Note: the PDK is modified. The flow below ran on ASAP7 with modified .lib files, in which the cells' delays, pin capacitances and power were randomly rescaled. The results are therefore not those of the original ASAP7. The other PDK files (.lef, .gds, wire RC) are unchanged.

## config.mk

```make
export PLATFORM = asap7
export DESIGN_NAME = gate_mux_bist
export DESIGN_NICKNAME = d
export VERILOG_FILES = /design/src/rtl/gate_mux_bist_pkg.sv /design/src/rtl/gate_golden_model.sv /design/src/rtl/gate_mux_bist_param_chk.sv /design/src/rtl/gate_mux_bist.sv
export SDC_FILE = /design/constraint.sdc
export NUM_CORES = 1
export LEC_CHECK = 0
export ABC_AREA = 0
export BUFFER_PORTS_ARGS = -buffer_cell BUFx2_ASAP7_75t_R
export CAP_MARGIN = 25
export CORE_ASPECT_RATIO = 0.6
export CORE_MARGIN = 2
export CORE_UTILIZATION = 55
export CORNER = TC
export CTS_BUF_LIST = BUFx16f_ASAP7_75t_R
export CTS_CLUSTER_DIAMETER = 5
export DETAILED_ROUTE_END_ITERATION = 8
export PLACE_DENSITY = 0.8
export SYNTH_ARGS = -nofsm -noshare
export SYNTH_HDL_FRONTEND = slang
export SYNTH_HIERARCHICAL = 1
export SYNTH_MINIMUM_KEEP_SIZE = 0
export SYNTH_SLANG_ARGS = --single-unit
export TC_NLDM_LIB_FILES = /design/modified/asap7sc7p5t_AO_RVT_TT_nldm_211120.lib /design/modified/asap7sc7p5t_INVBUF_RVT_TT_nldm_220122.lib /design/modified/asap7sc7p5t_OA_RVT_TT_nldm_211120.lib /design/modified/asap7sc7p5t_SIMPLE_RVT_TT_nldm_211120.lib /design/modified/asap7sc7p5t_SEQ_RVT_TT_nldm_220123.lib
export TNS_END_PERCENT = 20
```

## constraint.sdc

```tcl
# times in ps, capacitances in fF
create_clock -name clk -period 590 [get_ports clk]
set_input_delay 29.5 -clock clk [delete_from_list [all_inputs] [get_ports clk]]
set_output_delay 29.5 -clock clk [all_outputs]
set_load 5 [all_outputs]
```

## src/rtl/gate_mux_bist_pkg.sv

```systemverilog
// Shared types and constants for the gate-library stimulus/check engine.
package gate_mux_bist_pkg;

    // Sequencer states: wait for a request, hold a vector, compare the responses.
    typedef enum logic [1:0] {
        ST_IDLE   = 2'd0,
        ST_SETTLE = 2'd1,
        ST_CHECK  = 2'd2
    } bist_state_t;

    localparam int NUM_GATES = 7;
    localparam int NUM_VECS  = 4;

    // Bit positions of each gate inside resp / fail_mask.
    localparam int AND_IDX  = 0;
    localparam int OR_IDX   = 1;
    localparam int NOR_IDX  = 2;
    localparam int NAND_IDX = 3;
    localparam int NOT_IDX  = 4;
    localparam int XOR_IDX  = 5;
    localparam int XNOR_IDX = 6;

    // {A,B} of the final vector in the sweep.
    localparam logic [1:0] LAST_VEC = 2'(NUM_VECS - 1);

endpackage : gate_mux_bist_pkg

```

## src/rtl/gate_golden_model.sv

```systemverilog
// Combinational reference outputs of the seven library gates for one {A,B} vector.
module gate_golden_model
    import gate_mux_bist_pkg::*;
(
    input  logic [1:0]           vec,
    output logic [NUM_GATES-1:0] expected
);

    logic a_s;
    logic b_s;

    // Evaluate every gate function for the vector, A being the MSB.
    always_comb begin
        expected           = {NUM_GATES{1'b0}};
        a_s                = vec[1];
        b_s                = vec[0];
        expected[AND_IDX]  = a_s & b_s;
        expected[OR_IDX]   = a_s | b_s;
        expected[NOR_IDX]  = ~(a_s | b_s);
        expected[NAND_IDX] = ~(a_s & b_s);
        expected[NOT_IDX]  = ~a_s;
        expected[XOR_IDX]  = a_s ^ b_s;
        expected[XNOR_IDX] = ~(a_s ^ b_s);
    end

endmodule : gate_golden_model

```

## src/rtl/gate_mux_bist_param_chk.sv

```systemverilog
// Elaboration-time legality check of the engine's parameters.
module gate_mux_bist_param_chk #(
    parameter int SETTLE_CYCLES = 2,
    parameter int ERR_W         = 3
) ();

    if (SETTLE_CYCLES < 1 || SETTLE_CYCLES > 15) begin : g_bad_settle
        $error("gate_mux_bist: SETTLE_CYCLES=%0d outside 1..15", SETTLE_CYCLES);
    end

    if (ERR_W < 1) begin : g_bad_err_w
        $error("gate_mux_bist: ERR_W=%0d must be at least 1", ERR_W);
    end

endmodule : gate_mux_bist_param_chk

```

## src/rtl/gate_mux_bist.sv

```systemverilog
// Sweeps A/B through 00,01,10,11, holds each vector SETTLE_CYCLES cycles, then
// compares the seven gate responses with the golden model and keeps a sticky summary.
module gate_mux_bist
    import gate_mux_bist_pkg::*;
#(
    parameter int SETTLE_CYCLES = 2,
    parameter int ERR_W         = 3
) (
    input  logic                 clk,
    input  logic                 rst,
    input  logic                 start,
    output logic                 A,
    output logic                 B,
    input  logic [NUM_GATES-1:0] resp,
    output logic                 busy,
    output logic                 done,
    output logic                 pass,
    output logic [NUM_GATES-1:0] fail_mask,
    output logic [ERR_W-1:0]     err_cnt,
    output logic                 first_fail_valid,
    output logic [1:0]           first_fail_vec
);

    localparam logic [3:0]       SETTLE_LOAD = 4'(SETTLE_CYCLES - 1);
    localparam logic [ERR_W-1:0] ERR_MAX     = {ERR_W{1'b1}};
    localparam logic [ERR_W-1:0] ERR_ONE     = ERR_W'(1);

    bist_state_t          state_r;
    logic [1:0]           vec_r;
    logic [1:0]           ab_r;
    logic [3:0]           settle_cnt_r;
    logic                 busy_r;
    logic                 done_r;
    logic                 pass_r;
    logic [NUM_GATES-1:0] fail_mask_r;
    logic [ERR_W-1:0]     err_cnt_r;
    logic                 ff_valid_r;
    logic [1:0]           ff_vec_r;

    logic [NUM_GATES-1:0] golden_s;
    logic [NUM_GATES-1:0] mism_s;
    logic [NUM_GATES-1:0] fail_next_s;
    logic                 any_mism_s;
    logic [ERR_W-1:0]     err_next_s;

    gate_mux_bist_param_chk #(
        .SETTLE_CYCLES (SETTLE_CYCLES),
        .ERR_W         (ERR_W)
    ) u_param_chk ();

    gate_golden_model u_golden (
        .vec      (vec_r),
        .expected (golden_s)
    );

    // Mismatch of the current vector and the accumulator values it would produce.
    always_comb begin
        mism_s      = resp ^ golden_s;
        fail_next_s = fail_mask_r | mism_s;
        any_mism_s  = |mism_s;
        if (any_mism_s && (err_cnt_r != ERR_MAX)) begin
            err_next_s = err_cnt_r + ERR_ONE;
        end else begin
            err_next_s = err_cnt_r;
        end
    end

    // Sequencer: vector/settle counters, stimulus drive and result accumulation.
    always_ff @(posedge clk) begin
        if (rst) begin
            state_r      <= ST_IDLE;
            vec_r        <= 2'd0;
            ab_r         <= 2'd0;
            settle_cnt_r <= 4'd0;
            busy_r       <= 1'b0;
            done_r       <= 1'b0;
            pass_r       <= 1'b0;
            fail_mask_r  <= {NUM_GATES{1'b0}};
            err_cnt_r    <= {ERR_W{1'b0}};
            ff_valid_r   <= 1'b0;
            ff_vec_r     <= 2'd0;
        end else begin
            case (state_r)
                ST_IDLE: begin
                    // Results stay visible here until a new run is requested.
                    if (start) begin
                        vec_r        <= 2'd0;
                        ab_r         <= 2'd0;
                        settle_cnt_r <= SETTLE_LOAD;
                        busy_r       <= 1'b1;
                        done_r       <= 1'b0;
                        pass_r       <= 1'b0;
                        fail_mask_r  <= {NUM_GATES{1'b0}};
                        err_cnt_r    <= {ERR_W{1'b0}};
                        ff_valid_r   <= 1'b0;
                        ff_vec_r     <= 2'd0;
                        state_r      <= ST_SETTLE;
                    end
                end
                ST_SETTLE: begin
                    // Counter loaded with SETTLE_CYCLES-1 so this state lasts SETTLE_CYCLES cycles.
                    if (settle_cnt_r == 4'd0) begin
                        state_r <= ST_CHECK;
                    end else begin
                        settle_cnt_r <= settle_cnt_r - 4'd1;
                    end
                end
                ST_CHECK: begin
                    fail_mask_r <= fail_next_s;
                    err_cnt_r   <= err_next_s;
                    if (any_mism_s && !ff_valid_r) begin
                        ff_valid_r <= 1'b1;
                        ff_vec_r   <= vec_r;
                    end
                    if (vec_r != LAST_VEC) begin
                        vec_r        <= vec_r + 2'd1;
                        ab_r         <= vec_r + 2'd1;
                        settle_cnt_r <= SETTLE_LOAD;
                        state_r      <= ST_SETTLE;
                    end else begin
                        vec_r   <= 2'd0;
                        ab_r    <= 2'd0;
                        busy_r  <= 1'b0;
                        done_r  <= 1'b1;
                        pass_r  <= (fail_next_s == {NUM_GATES{1'b0}});
                        state_r <= ST_IDLE;
                    end
                end
                default: begin
                    vec_r   <= 2'd0;
                    ab_r    <= 2'd0;
                    busy_r  <= 1'b0;
                    state_r <= ST_IDLE;
                end
            endcase
        end
    end

    assign A                = ab_r[1];
    assign B                = ab_r[0];
    assign busy             = busy_r;
    assign done             = done_r;
    assign pass             = pass_r;
    assign fail_mask        = fail_mask_r;
    assign err_cnt          = err_cnt_r;
    assign first_fail_valid = ff_valid_r;
    assign first_fail_vec   = ff_vec_r;

endmodule : gate_mux_bist

```

## asap7_excerpts/config.mk

```make
# From asap7/config.mk (excerpt)
# A value set with ?= is a default, which the design's own settings replace.
export DONT_USE_CELLS          = *x1p*_ASAP7* *xp*_ASAP7*
export DONT_USE_CELLS          += SDF* ICG*
export IO_PLACER_H             ?= M4
export IO_PLACER_V             ?= M5
export PLACE_DENSITY ?= 0.60
export MIN_ROUTING_LAYER       ?= M2
export MIN_CLK_ROUTING_LAYER   ?= M4
export MAX_ROUTING_LAYER       ?= M7
```

## asap7_excerpts/tech.lef

```lef
# From asap7/lef/asap7_tech_1x_201209.lef (excerpt)
LAYER M2
  TYPE ROUTING ;
  DIRECTION HORIZONTAL ;
  WIDTH 0.018 ;
  PITCH 0.045 0.036 ;
END M2
LAYER M3
  TYPE ROUTING ;
  DIRECTION VERTICAL ;
  PITCH 0.036 ;
  WIDTH 0.018 ;
END M3
LAYER M4
  TYPE ROUTING ;
  DIRECTION HORIZONTAL ;
  PITCH 0.048 ;
  WIDTH 0.024 ;
END M4
LAYER M5
  TYPE ROUTING ;
  DIRECTION VERTICAL ;
  PITCH 0.048 ;
  WIDTH 0.024 ;
END M5
LAYER M6
  TYPE ROUTING ;
  DIRECTION HORIZONTAL ;
  PITCH 0.064 ;
  WIDTH 0.032 ;
END M6
LAYER M7
  TYPE ROUTING ;
  DIRECTION VERTICAL ;
  PITCH 0.064 ;
  WIDTH 0.032 ;
  TYPE ROUTING ;
  DIRECTION VERTICAL ;
END M7
# From asap7/lef/asap7sc7p5t_28_R_1x_220121a.lef (excerpt)
SITE asap7sc7p5t
  CLASS CORE ;
  SIZE 0.054 BY 0.270 ;
END asap7sc7p5t
```

## asap7_excerpts/setRC.tcl

```tcl
# From asap7/setRC.tcl (excerpt)
# Resistance in kohm and capacitance in fF, per um of wire. Final timing uses extracted values instead.
set_layer_rc -layer M2 -resistance 4.62311E-02 -capacitance 1.84542E-01
set_layer_rc -layer M3 -resistance 3.63251E-02 -capacitance 1.53955E-01
set_layer_rc -layer M4 -resistance 2.03083E-02 -capacitance 1.89434E-01
set_layer_rc -layer M5 -resistance 1.93005E-02 -capacitance 1.71593E-01
set_layer_rc -layer M6 -resistance 1.18619E-02 -capacitance 1.76146E-01
set_layer_rc -layer M7 -resistance 1.25311E-02 -capacitance 1.47030E-01
set_wire_rc -signal -resistance 3.23151E-02 -capacitance 1.73323E-01
set_wire_rc -clock -resistance 5.13971E-02 -capacitance 1.44549E-01
```

## asap7_excerpts/modified/cells.lib

```liberty
/* modified .lib (not the original values) */
/* Excerpt of the modified library that the flow read. Cells: for some kinds of gate, the type with
   the most instances after synthesis (run 1). It also covers part of the worst setup path after
   layout (run 1). Some of that path's arcs have their delay table, with only the index points near
   the path's slews and loads. Where several tables fit an arc's edges, the slowest sets its delay;
   tables that set no delay on this path are left out. The other tables are samples, cut to their
   first index points. Units and nominal conditions, the same in each file, are given once. Other
   cells, attributes and tables are omitted. */
/* /design/modified/asap7sc7p5t_AO_RVT_TT_nldm_211120.lib (modified) */
library (asap7sc7p5t_AO_RVT_TT_nldm_211120) {
  delay_model : table_lookup;
  capacitive_load_unit (1,ff);
  leakage_power_unit : "1pW";
  time_unit : "1ps";
  voltage_unit : "1V";
  input_threshold_pct_fall : 50;
  input_threshold_pct_rise : 50;
  nom_voltage : 0.7;
  output_threshold_pct_fall : 50;
  output_threshold_pct_rise : 50;
  slew_lower_threshold_pct_fall : 10;
  slew_lower_threshold_pct_rise : 10;
  slew_upper_threshold_pct_fall : 90;
  slew_upper_threshold_pct_rise : 90;
  lu_table_template (delay_template_7x7_x1) {
    variable_1 : input_net_transition;
    variable_2 : total_output_net_capacitance;
  }
  cell (AOI21x1_ASAP7_75t_R) {
    area : 0.11664;
    leakage_power () {
      value : 274.231;
    }
    pin (Y) {
      direction : output;
      function : "(!A1 * !B) + (!A2 * !B)";
      timing () {
        related_pin : "A1";
        timing_sense : negative_unate;
        timing_type : combinational;
        cell_rise (delay_template_7x7_x1) {
          index_1 ("5, 10, 20");
          index_2 ("0.36, 0.72, 1.44");
          values ( \
            "8.22399, 9.76198, 12.7172", \
            "9.4793, 11.0027, 13.9756", \
            "11.3523, 13.1862, 16.4899" \
          );
        }
      }
    }
    pin (A1) {
      direction : input;
      capacitance : 1.4129;
    }
    pin (A2) {
      direction : input;
      capacitance : 1.22338;
    }
    pin (B) {
      direction : input;
      capacitance : 1.44065;
    }
  }
}
/* /design/modified/asap7sc7p5t_INVBUF_RVT_TT_nldm_220122.lib (modified) */
library (asap7sc7p5t_INVBUF_RVT_TT_nldm_211120) {
  lu_table_template (delay_template_7x7_x1) {
    variable_1 : input_net_transition;
    variable_2 : total_output_net_capacitance;
  }
  cell (BUFx6f_ASAP7_75t_R) {
    area : 0.1458;
    leakage_power () {
      value : 1060.01;
    }
    pin (Y) {
      direction : output;
      function : "A";
      timing () {
        related_pin : "A";
        timing_sense : positive_unate;
        timing_type : combinational;
        cell_rise (delay_template_7x7_x1) {
          index_1 ("5, 10");
          index_2 ("2.88, 5.76, 11.52");
          values ( \
            "19.83, 23.099, 28.8399", \
            "22.1669, 25.4291, 31.1783" \
          );
        }
      }
    }
    pin (A) {
      direction : input;
      capacitance : 1.25098;
    }
  }
  cell (INVx1_ASAP7_75t_R) {
    area : 0.04374;
    leakage_power () {
      value : 82.8773;
    }
    pin (Y) {
      direction : output;
      function : "!A";
      timing () {
        related_pin : "A";
        timing_sense : negative_unate;
        timing_type : combinational;
        cell_fall (delay_template_7x7_x1) {
          index_1 ("40, 80, 160");
          index_2 ("5.76, 11.52, 23.04");
          values ( \
            "24.8848, 38.0951, 64.418", \
            "33.4712, 48.3057, 74.6622", \
            "45.2471, 65.4117, 95.4886" \
          );
        }
      }
    }
    pin (A) {
      direction : input;
      capacitance : 0.613729;
    }
  }
}
/* /design/modified/asap7sc7p5t_OA_RVT_TT_nldm_211120.lib (modified) */
library (asap7sc7p5t_OA_RVT_TT_nldm_211120) {
  lu_table_template (delay_template_7x7_x1) {
    variable_1 : input_net_transition;
    variable_2 : total_output_net_capacitance;
  }
  power_lut_template (power_template_7x7_x1) {
    variable_1 : input_transition_time;
    variable_2 : total_output_net_capacitance;
  }
  cell (OA21x2_ASAP7_75t_R) {
    area : 0.10206;
    leakage_power () {
      value : 312.967;
    }
    pin (Y) {
      direction : output;
      function : "(A1 * B) + (A2 * B)";
      timing () {
        related_pin : "A1";
        timing_sense : positive_unate;
        timing_type : combinational;
        cell_fall (delay_template_7x7_x1) {
          index_1 ("10, 20, 40");
          index_2 ("2.88, 5.76");
          values ( \
            "24.5905, 29.5308", \
            "26.7573, 31.7005", \
            "30.7326, 35.7112" \
          );
        }
      }
      internal_power () {
        related_pin : "B";
        when : "(!A1 * A2)";
        rise_power (power_template_7x7_x1) {
          index_1 ("5, 10");
          index_2 ("1.44, 2.88");
          values ( \
            "0.187079, 0.196119", \
            "0.183091, 0.191859" \
          );
        }
      }
    }
    pin (A1) {
      direction : input;
      capacitance : 0.571325;
    }
    pin (A2) {
      direction : input;
      capacitance : 0.602438;
    }
    pin (B) {
      direction : input;
      capacitance : 0.589834;
    }
  }
}
/* /design/modified/asap7sc7p5t_SIMPLE_RVT_TT_nldm_211120.lib (modified) */
library (asap7sc7p5t_SIMPLE_RVT_TT_nldm_211120) {
  lu_table_template (delay_template_7x7_x1) {
    variable_1 : input_net_transition;
    variable_2 : total_output_net_capacitance;
  }
  power_lut_template (power_template_7x7_x1) {
    variable_1 : input_transition_time;
    variable_2 : total_output_net_capacitance;
  }
  cell (AND2x2_ASAP7_75t_R) {
    area : 0.08748;
    leakage_power () {
      value : 211.198;
    }
    pin (Y) {
      direction : output;
      function : "(A * B)";
      timing () {
        related_pin : "A";
        timing_sense : positive_unate;
        timing_type : combinational;
        cell_rise (delay_template_7x7_x1) {
          index_1 ("5, 10, 20");
          index_2 ("1.44, 2.88, 5.76");
          values ( \
            "18.2481, 21.613, 27.4593", \
            "19.3856, 22.7404, 28.6091", \
            "21.5535, 24.9025, 30.7563" \
          );
        }
      }
      internal_power () {
        related_pin : "B";
        rise_power (power_template_7x7_x1) {
          index_1 ("5, 10, 20");
          index_2 ("1.44, 2.88");
          values ( \
            "0.192607, 0.201326", \
            "0.188887, 0.197511", \
            "0.182185, 0.18719" \
          );
        }
      }
    }
    pin (A) {
      direction : input;
      capacitance : 0.536492;
    }
    pin (B) {
      direction : input;
      capacitance : 0.584217;
    }
  }
  cell (NAND2x1_ASAP7_75t_R) {
    area : 0.08748;
    leakage_power () {
      value : 166.049;
    }
    pin (Y) {
      direction : output;
      function : "(!A) + (!B)";
      timing () {
        related_pin : "A";
        timing_sense : negative_unate;
        timing_type : combinational;
        cell_rise (delay_template_7x7_x1) {
          index_1 ("5, 10, 20");
          index_2 ("0.72, 1.44, 2.88");
          values ( \
            "9.96202, 12.8076, 18.3579", \
            "11.6088, 14.5478, 20.0796", \
            "15.1207, 18.0043, 23.6046" \
          );
        }
      }
    }
    pin (A) {
      direction : input;
      capacitance : 0.92087;
    }
    pin (B) {
      direction : input;
      capacitance : 0.921008;
    }
  }
  cell (NOR2x1_ASAP7_75t_R) {
    area : 0.08748;
    leakage_power () {
      value : 192.027;
    }
    pin (Y) {
      direction : output;
      function : "(!A * !B)";
      timing () {
        related_pin : "A";
        timing_sense : negative_unate;
        timing_type : combinational;
        cell_rise (delay_template_7x7_x1) {
          index_1 ("5, 10");
          index_2 ("0.72, 1.44, 2.88");
          values ( \
            "8.9263, 11.6247, 16.9406", \
            "10.3724, 13.0921, 18.4357" \
          );
        }
      }
    }
    pin (A) {
      direction : input;
      capacitance : 1.2517;
    }
    pin (B) {
      direction : input;
      capacitance : 1.27147;
    }
  }
  cell (OR3x1_ASAP7_75t_R) {
    area : 0.08748;
    leakage_power () {
      value : 155.095;
    }
    pin (Y) {
      direction : output;
      function : "(A) + (B) + (C)";
    }
    pin (A) {
      direction : input;
      capacitance : 0.709811;
    }
    pin (B) {
      direction : input;
      capacitance : 0.663674;
    }
    pin (C) {
      direction : input;
      capacitance : 0.664018;
    }
  }
  cell (OR4x2_ASAP7_75t_R) {
    area : 0.11664;
    pin (Y) {
      direction : output;
      function : "(A) + (B) + (C) + (D)";
      timing () {
        related_pin : "B";
        timing_sense : positive_unate;
        timing_type : combinational;
        cell_fall (delay_template_7x7_x1) {
          index_1 ("5, 10, 20, 40");
          index_2 ("1.44, 2.88");
          values ( \
            "31.9003, 35.3893", \
            "32.6916, 36.1763", \
            "34.2784, 37.7632", \
            "37.7776, 41.2455" \
          );
        }
      }
    }
    pin (A) {
      direction : input;
      capacitance : 0.713102;
    }
    pin (B) {
      direction : input;
      capacitance : 0.661892;
    }
    pin (C) {
      direction : input;
      capacitance : 0.657989;
    }
    pin (D) {
      direction : input;
      capacitance : 0.678886;
    }
  }
  cell (XOR2x1_ASAP7_75t_R) {
    area : 0.17496;
    pin (Y) {
      direction : output;
      function : "(A * !B) + (!A * B)";
      timing () {
        related_pin : "B";
        timing_sense : positive_unate;
        timing_type : combinational;
        when : "!A";
        cell_fall (delay_template_7x7_x1) {
          index_1 ("40, 80, 160");
          index_2 ("0.72, 1.44");
          values ( \
            "37.1695, 39.5632", \
            "47.1773, 49.6182", \
            "60.9153, 63.6275" \
          );
        }
      }
    }
    pin (A) {
      direction : input;
      capacitance : 1.38229;
    }
    pin (B) {
      direction : input;
      capacitance : 1.38555;
    }
  }
  cell (XOR2x2_ASAP7_75t_R) {
    area : 0.16038;
    leakage_power () {
      value : 289.547;
    }
    pin (Y) {
      direction : output;
      function : "(A * !B) + (!A * B)";
      timing () {
        related_pin : "B";
        timing_sense : positive_unate;
        timing_type : combinational;
        when : "!A";
        cell_fall (delay_template_7x7_x1) {
          index_1 ("10, 20, 40");
          index_2 ("1.44, 2.88");
          values ( \
            "31.5221, 35.6449", \
            "34.5429, 38.6691", \
            "40.1285, 44.2681" \
          );
        }
      }
    }
    pin (A) {
      direction : input;
      capacitance : 0.837962;
    }
    pin (B) {
      direction : input;
      capacitance : 0.884548;
    }
  }
}
/* /design/modified/asap7sc7p5t_SEQ_RVT_TT_nldm_220123.lib (modified) */
library (asap7sc7p5t_SEQ_RVT_TT_nldm_220123) {
  lu_table_template (delay_template_7x7) {
    variable_1 : input_net_transition;
    variable_2 : total_output_net_capacitance;
  }
  power_lut_template (passive_power_template_7x1) {
    variable_1 : input_transition_time;
  }
  cell (DFFHQNx1_ASAP7_75t_R) {
    area : 0.2916;
    leakage_power () {
      value : 418.121;
    }
    pin (QN) {
      direction : output;
      function : "IQN";
      timing () {
        related_pin : "CLK";
        timing_sense : non_unate;
        timing_type : rising_edge;
        cell_rise (delay_template_7x7) {
          index_1 ("10, 20");
          index_2 ("2.88, 5.76, 11.52, 23.04");
          values ( \
            "57.7421, 70.2496, 92.4663, 135.375", \
            "60.8054, 73.3139, 95.5303, 138.443" \
          );
        }
      }
    }
    pin (CLK) {
      direction : input;
      capacitance : 0.517462;
      internal_power () {
        when : "(!D * !QN)";
        fall_power (passive_power_template_7x1) {
          index_1 ("5, 10, 20");
          values ( \
            "0.900924, 0.895536, 0.886274" \
          );
        }
      }
    }
    pin (D) {
      direction : input;
      capacitance : 0.609116;
    }
    ff (IQN,IQNN) {
      clocked_on : "CLK";
      next_state : "!D";
    }
  }
}
```

The following results are with the modified .lib, not the original.
; ---- Word level (Yosys, flattened, before mapping)
; Cells that the tools add are included.
[classes]
muxes = 28
reduce_logical = 17
n_eq_ne = 11
add_sub_neg = 3
n_bitwise = 10
[op_table]
columns = op, count
row1 = "2-bit inequality test, second input constant", 8
row2 = 7-bit case mux with 2 select lines, 1
row3 = 4-bit two-way mux, 3
row4 = 2-bit case mux with 3 select lines, 2
row5 = 4-bit case mux with 3 select lines, 1
row6 = 3-bit AND reduction, 4
row7 = 2-bit two-way mux, 5
row8 = 7-bit zero test, 1
row9 = 1-bit two-way mux, 7
row10 = 7-bit two-way mux, 1
row11 = 7-bit bitwise OR, 1
row12 = 7-bit OR reduction, 1
row13 = 7-bit XOR, 1
row14 = 3-bit two-way mux, 2
row15 = 1-bit case mux with 2 select lines, 3
row16 = 3-bit case mux with 2 select lines, 1
row17 = 2-bit AND reduction, 3
row18 = 1-bit NOT, 5
row19 = 4-bit zero test, 1
row20 = 2-bit case mux with 2 select lines, 1
row21 = 4-bit AND reduction, 1
row22 = "4-bit by 1-bit subtractor with 4-bit output, second input constant", 1
row23 = "3-bit by 1-bit adder with 3-bit output, second input constant", 1
row24 = "3-bit inequality test, second input constant", 1
row25 = 12 further kinds, 13
[totals]
output_inout_bits = 18
register_bits = 24

; ---- Logic depth before layout (Yosys ltp)
; Gate-level depths: netlist (run 1).
[logic_depth]
ltp_word = 7
depth_mapped = 9
depth_no_buf = 7

; ---- Hierarchy
; Netlist (run 1), hierarchy kept.
[modules_own_cells]
columns = mod, cells_each, instances, area_each_um2
row1 = gate_mux_bist, 148, 1, 18.896
row2 = gate_golden_model, 9, 1, 1.035

; ---- Least setup slack after synthesis (run 1)
; No wires, ideal clock.
[synth_timing]
path_kind = register to register
start = register ab_r[0] (netlist name)
end = register ff_vec_r[0] (netlist: first_fail_vec[0])
setup_ps = 20.2
stages_incl_launch_ff = 10
period_less_slack_ps = 326.6
arrival_ps = 306.4
path_buffers = 2
slack_ps = 263.4
path_cell_list = DFFHQNx1 -> BUFx2 -> INVx1 -> BUFx6f -> XOR2x1 -> XOR2x2 -> OR4x2 -> OA21x2 -> OR3x1 -> AOI21x1
[synth_rtl]
columns = element, line_no
row1 = to (signal assigned), gate_mux_bist.sv:113  ; ff_vec_r <= vec_r;
row2 = to (decl), gate_mux_bist.sv:38  ; logic [1:0] ff_vec_r;

; ---- Use of the excerpt's cells after synthesis (run 1)
[synth_cell_usage]
columns = lib_cell, count, area_um2
row1 = DFFHQNx1, 24, 6.998
row2 = INVx1, 23, 1.006
row3 = AND2x2, 13, 1.137
row4 = OA21x2, 12, 1.225
row5 = OR3x1, 8, 0.700
row6 = XOR2x2, 7, 1.123
row7 = AOI21x1, 6, 0.700
row8 = NOR2x1, 6, 0.525
row9 = NAND2x1, 4, 0.350
row10 = BUFx6f, 3, 0.437
row11 = XOR2x1, 1, 0.175
row12 = OR4x2, 1, 0.117
row13 = other types (21), 49, 5.438
row14 = total, 157, 19.931

; ---- Cell delays on the worst setup path of the routed design (run 1)
; Extracted parasitics: loads include the wires, and delays are computed at the effective capacitance, not at the whole load.
[layout_path_start]
path_kind = register to register
launch_clock_arrival_ps = 49.7
[layout_path_arcs]
columns = lib_cell, arc, edge_in_out, input_wire_delay_ps, input_slew_ps, output_load_fF, cell_delay_ps
row1 = DFFHQNx1, CLK to QN, rise to rise, 0.0, 14.5, 5.87, 71.9
row2 = INVx1, A to Y, rise to fall, 0.1, 59.4, 8.25, 34.3
row3 = XOR2x1, B to Y, fall to fall, 1.1, 49.3, 1.21, 41.1
row4 = XOR2x2, B to Y, fall to fall, 0.2, 26.7, 1.52, 36.6
row5 = OR4x2, B to Y, fall to fall, 0.1, 13.9, 2.78, 36.4
row6 = OA21x2, A1 to Y, fall to fall, 0.3, 16.6, 3.93, 27.7
row7 = OR3x1, C to Y, fall to fall, 0.3, 17.5, 1.58, 25.7
row8 = AOI21x1, A1 to Y, fall to rise, 0.1, 13.6, 0.72, 11.8
[layout_path_end]
arrival_ps = 337.5
required_ps = 626.7
slack_ps = 289.1

The following results are with the modified .lib, not the original.
==> results of run 1 <==
-- per-stage QoR --
stage               cell area (sq um)  power [W]
finish                          22.88  0.0001717
CTS                             22.88  0.0001718
floorplan                       19.93  0.0001081
detailed placement              21.91  0.0001107
global route                    22.88  0.0001746
global placement                21.91  0.0001105
-- worst min path at each step --
stage	from	end	slack (ps)
floorplan	settle_cnt_r[3]	settle_cnt_r[3]	58
global placement	first_fail_vec[0]	first_fail_vec[0]	59
detailed placement	first_fail_vec[0]	first_fail_vec[0]	59
CTS	rst	pass	24
global route	rst	pass	26
finish	rst	pass	24
-- cell families (layout without fill, tap and decap cells) --
kind of cell,Yosys count,in the layout
DFF,24,24
and+or+nand+nor,50,50
AOI/OAI and AO/OA,40,40
buffers and inverters,33,54
xor gates and xnor gates,10,10
-- cell type report --
type,count,area [sq um]
flip-flops and latches,24,6.998
inverters,24,1.064
repair buffers,27,1.968
clock buffers,3,0.9623
fillers,175,10.25
well taps,32,0.9331
multi-input cells,100,10.95
-- layer usage --
metal	part of all wire, %	global-route usage, %	wire length, microns
M2	40	11.59	158
M3	44	8.256	174
M4	12	2.100	49
M5	4.0	1.647	16
M6	0	0	0
M7	0	0	0
-- state kept, by name, indices dropped and copies added (netlist names) --
signal,cells
ab_r,2
busy,1
done,1
err_cnt,3
fail_mask,7
first_fail_valid,1
first_fail_vec,2
pass,1
settle_cnt_r,4
state_r,2
-- Yosys cell counts, types with 5 or more instances --
library cell,n
DFFHQNx1,24
INVx1,23
AND2x2,13
OA21x2,12
OR3x1,8
XOR2x2,7
AOI21x1,6
NOR2x1,6
AO32x1,5
-- power by group --
group | total (W) | internal (W) | leakage (nW) | switching, W
Combinational | 0.0000254 | 0.0000124 | 27.8 | 0.0000129
Clock | 0.0000632 | 0.0000454 | 3.98 | 0.0000178
Sequential | 0.0000831 | 0.0000801 | 9.63 | 0.00000303
==> results.cfg, run 1 <==
[worst_setup_path]
cp_slowest_stage_delay_ps = 72
worst-r2r-setup-slack_ps = 289
worst_r2r_path_depth = 7
cp.buffers_inverters = 1
endpoint = first_fail_vec[1]
cp.arrival_ps = 338
critical_path_depth = 7
critPathLaunchType = register
cp_top_family = XOR/XNOR gates
critical_path.startpoint = ab_r[0]
cp-end-kind = register
path_class = register to register
r2r_start = ab_r[0]
cpMaxStageDelayCell = DFFHQNx1
cp_cell_sequence = INVx1, XOR2x1, XOR2x2, OR4x2, OA21x2, OR3x1, AOI21x1
crit_fanout = 8
regToRegEndpoint = first_fail_vec[1]
cp.required_ps = 627

[logic_synthesis]
yosysSeqAreaShare_pct = 35.11
avgSynthCellArea_sq_um = 0.1269
ys_warn_count = 33
ys_top_cells_by_area = DFFHQNx1 (35%), OA21x2 (6.1%), AND2x2 (5.7%)
synth_comb_area_leader = simple AND/OR/NAND/NOR gates
synth_area_sq_um = 19.93
synth.distinct_cells = 33
yosys.area_share.simple_pct = 23.85
synth_fa_ha_area_share_pct = 0
syn_inst = 157
synth_nets = 167
synth-xor-area-share_pct = 8.193
synth_top_area_share_pct = 35.11
ys_seq_elements = 24
yosys.area.top_type = DFFHQNx1
synth-compound-area-share_pct = 22.90
synthArstFlopShare_pct = 0
synth_flop_cell = DFFHQNx1

[placed_design]
numPortBuffers = 27
place_ws_ps = 291.4
routabilityCongestion = 0.5386
hpwl_microns = 311.5
dp_cells = 207

[floorplan]
die_y_microns = 8.663
die_w_microns = 11.77
initial_core_util_pct = 60.17
core_sq_um = 33.13
dieArea_sq_um = 102.0
io_pins = 28
num_rows = 16

[timing]
slew_headroom_pct = 51.82
setup_viol = 0
fin_crit_ps = 300.9
layout_setup_ws_ps = 289.1
fmax_mhz = 3324
final.period_utilization_pct = 51.00
hold_viol = 0
fin_skew_ps = 2.304
drv_slew = 0
whs_ps = 24.05
setup_tns_ps = 0
rsz0062_at_grt = false
worstMarginPinSlew_ps = 154.2

[final_layout]
layout-drive-gt1-share_pct = 43.26
fin_util_pct = 69.06
fin_nets = 190
diodes = 0
finalNonFillerCells = 210
syn_to_final_growth_pct = 14.78
mostFrequentLayoutCells = BUFx2 (27), DFFHQNx1 (24), INVx1 (23)
layout_commonest_cell = BUFx2

[clock_tree]
clkSlewWorstSetupHoldPaths_ps = 15
hold_buffers = 0
ctsLongestPathBuffers = 2
clock-sinks = 24
clock_latency_ps = 51
htree_levels = 1
cts_inserted_buffers = 3
clock_tree.root_cell = BUFx16f
cts_resized = 0
cts_setup_buffers = 0
cts_tree = built

[hold_path]
hold_path_depth = 2
worstHoldPathType = input pin to register

[route]
viasPerCell = 6.733
drt_iter0_drc = 46
drc = 0
wl_per_cell_microns = 1.890
ant_nets = 0
drt-total-wl_microns = 397
dr_total_vias = 1414
drt_first_pass_iters = 3

[status]
status = finished clean

[global_routing]
grt_pass1_vias = 1272
gr-usage-all-layers_pct = 4.807
grt_pass1_wl_microns = 638
grt_max_degree = 22
overflow = 0

[power]
power_density_nw_per_um2 = 7505
p_leak_nw = 41.39
vdd.ir_drop.worst_v = 0.003457

[job]
maxCapViolCount = 0
Power figures use the tool's default switching activity.
==> run 2, diff against run 1 <==
==> constraint.sdc (replaced) <==
# times in ps, capacitances in fF
create_clock -name clk -period 310 [get_ports clk]
set_input_delay 15.5 -clock clk [delete_from_list [all_inputs] [get_ports clk]]
set_output_delay 15.5 -clock clk [all_outputs]
set_load 5 [all_outputs]
The following results are with the modified .lib, not the original.
==> results.cfg, run 2 (same netlist as run 1, synthesis figures left out) <==
[final_layout]
fin_nets = 193
multi_input_area_sq_um = 10.95
diodes = 0
finalNonFillerCells = 213
nFillCells = 170
syn_to_final_growth_pct = 16.24
ff_latch_area_sq_um = 6.998
layout_commonest_cell = BUFx2
largest_reg_flops = 7
layout-drive-gt1-share_pct = 45.30
mostFrequentLayoutCells = BUFx2 (27), DFFHQNx1 (24), INVx1 (21)

[timing]
fin_skew_ps = 2.899
final.period_utilization_pct = 83.57
setup_viol = 0
fin_crit_ps = 259.1
drv_slew = 0
worstMarginPinSlew_ps = 96.31
hold_viol = 0
fmax_mhz = 3860
setup_tns_ps = 0
rsz0062_at_grt = false
slew_headroom_pct = 69.90

[worst_setup_path]
crit_fanout = 9
path_class = register to register
r2r_start = ab_r[1]
critPathLaunchType = register
cp.arrival_ps = 297
cp.required_ps = 348
cp-end-kind = register
critical_path.startpoint = ab_r[1]

[clock_tree]
clock_tree.root_cell = BUFx16f
cts_inserted_buffers = 3
cts_resized = 0
clock_latency_ps = 52
clock-sinks = 24
hold_buffers = 0
cts_tree = built
clkSlewWorstSetupHoldPaths_ps = 16
cts_setup_buffers = 0
ctsLongestPathBuffers = 2
htree_levels = 1

[power]
fin_total_pwr_w = 0.0003274
vdd.ir_drop.worst_v = 0.004496
p_leak_nw = 42.93
power_density_nw_per_um2 = 14130

[route]
viasPerCell = 6.653
wl_m2_microns = 163
drc = 0
wl_per_cell_microns = 1.859
dr_wl_m4_microns = 41
drt_iter0_drc = 49
wl_m3_microns = 171
drt_first_pass_iters = 4
dr_total_vias = 1417
drt-total-wl_microns = 396
highest_layer = M5
ant_nets = 0

[floorplan]
initial_core_util_pct = 60.17
core_sq_um = 33.13
num_rows = 16
dieArea_sq_um = 102.0
die_y_microns = 8.663
io_pins = 28
die_w_microns = 11.77

[placed_design]
routabilityCongestion = 0.5415
dp_cells = 210
numPortBuffers = 27
hpwl_microns = 309.9

[job]
maxCapViolCount = 0

[status]
status = finished clean

[global_routing]
grt_max_degree = 19
grt_pass1_wl_microns = 642
grt_pass1_vias = 1336
overflow = 0
gr-usage-all-layers_pct = 4.929

[hold_path]
worstHoldPathType = input pin to register
hp-start = rst
run 2: cell count changes in the layout (fill, tap and decap cells not counted), sizes merged:
cell,before,now
BUF,30,33
run 2: stage by stage:
| stage | hold slack (ps) | util [%] | area [sq um] | setup WS, ps |
|---|---|---|---|---|
| after floorplan | 48.64 | - | 19.97 | 4.750 |
| after global placement | 59.40 | 67.03 | 22.21 | 58.72 |
| after detailed placement | 60.59 | 67.03 | 22.21 | 52.98 |
| after CTS | 8.042 | 69.94 | 23.17 | 51.42 |
| after global routing | 10.98 | 69.94 | 23.17 | 43.31 |
| final | 8.168 | 69.94 | 23.17 | 50.94 |
run 2: layer usage:
layer | vias up | global-route usage, %
M3 | 83 | 8.555
M4 | 18 | 2.139
M5 | 0 | 2.330
M2 | 741 | 11.23
M7 | - | 0
M6 | 0 | 0
M1 | 575 | -
run 2: worst paths after layout:
path	end	slack, ps	cells after the start
min	first_fail_vec[0]	8	2
max	first_fail_vec[1]	51	7
max reg2reg	first_fail_vec[1]	51	7
min reg2reg	settle_cnt_r[3]	61	1
run 2: critical path: stages, from the launching register on:
cell      delay [ps]
DFFHQNx1          55
INVx2             18
XOR2x1            33
XOR2x2            34
OR4x2             37
OA21x2            28
OR3x1             25
AOI21x1           12
run 2: final cells by class:
cell class	count	area share (%)
Multi-Input combinational cell	100	47.26
Sequential cell	24	30.21
Timing Repair Buffer	30	9.629
Inverter	24	4.720
Clock buffer	3	4.154
Tap cell	32	4.028
run 2: where the power goes:
part            total, W  switching [W]  internal (W)
combinational  0.0000503      0.0000259     0.0000244
sequential      0.000157     0.00000443      0.000152
clock           0.000120      0.0000340     0.0000863
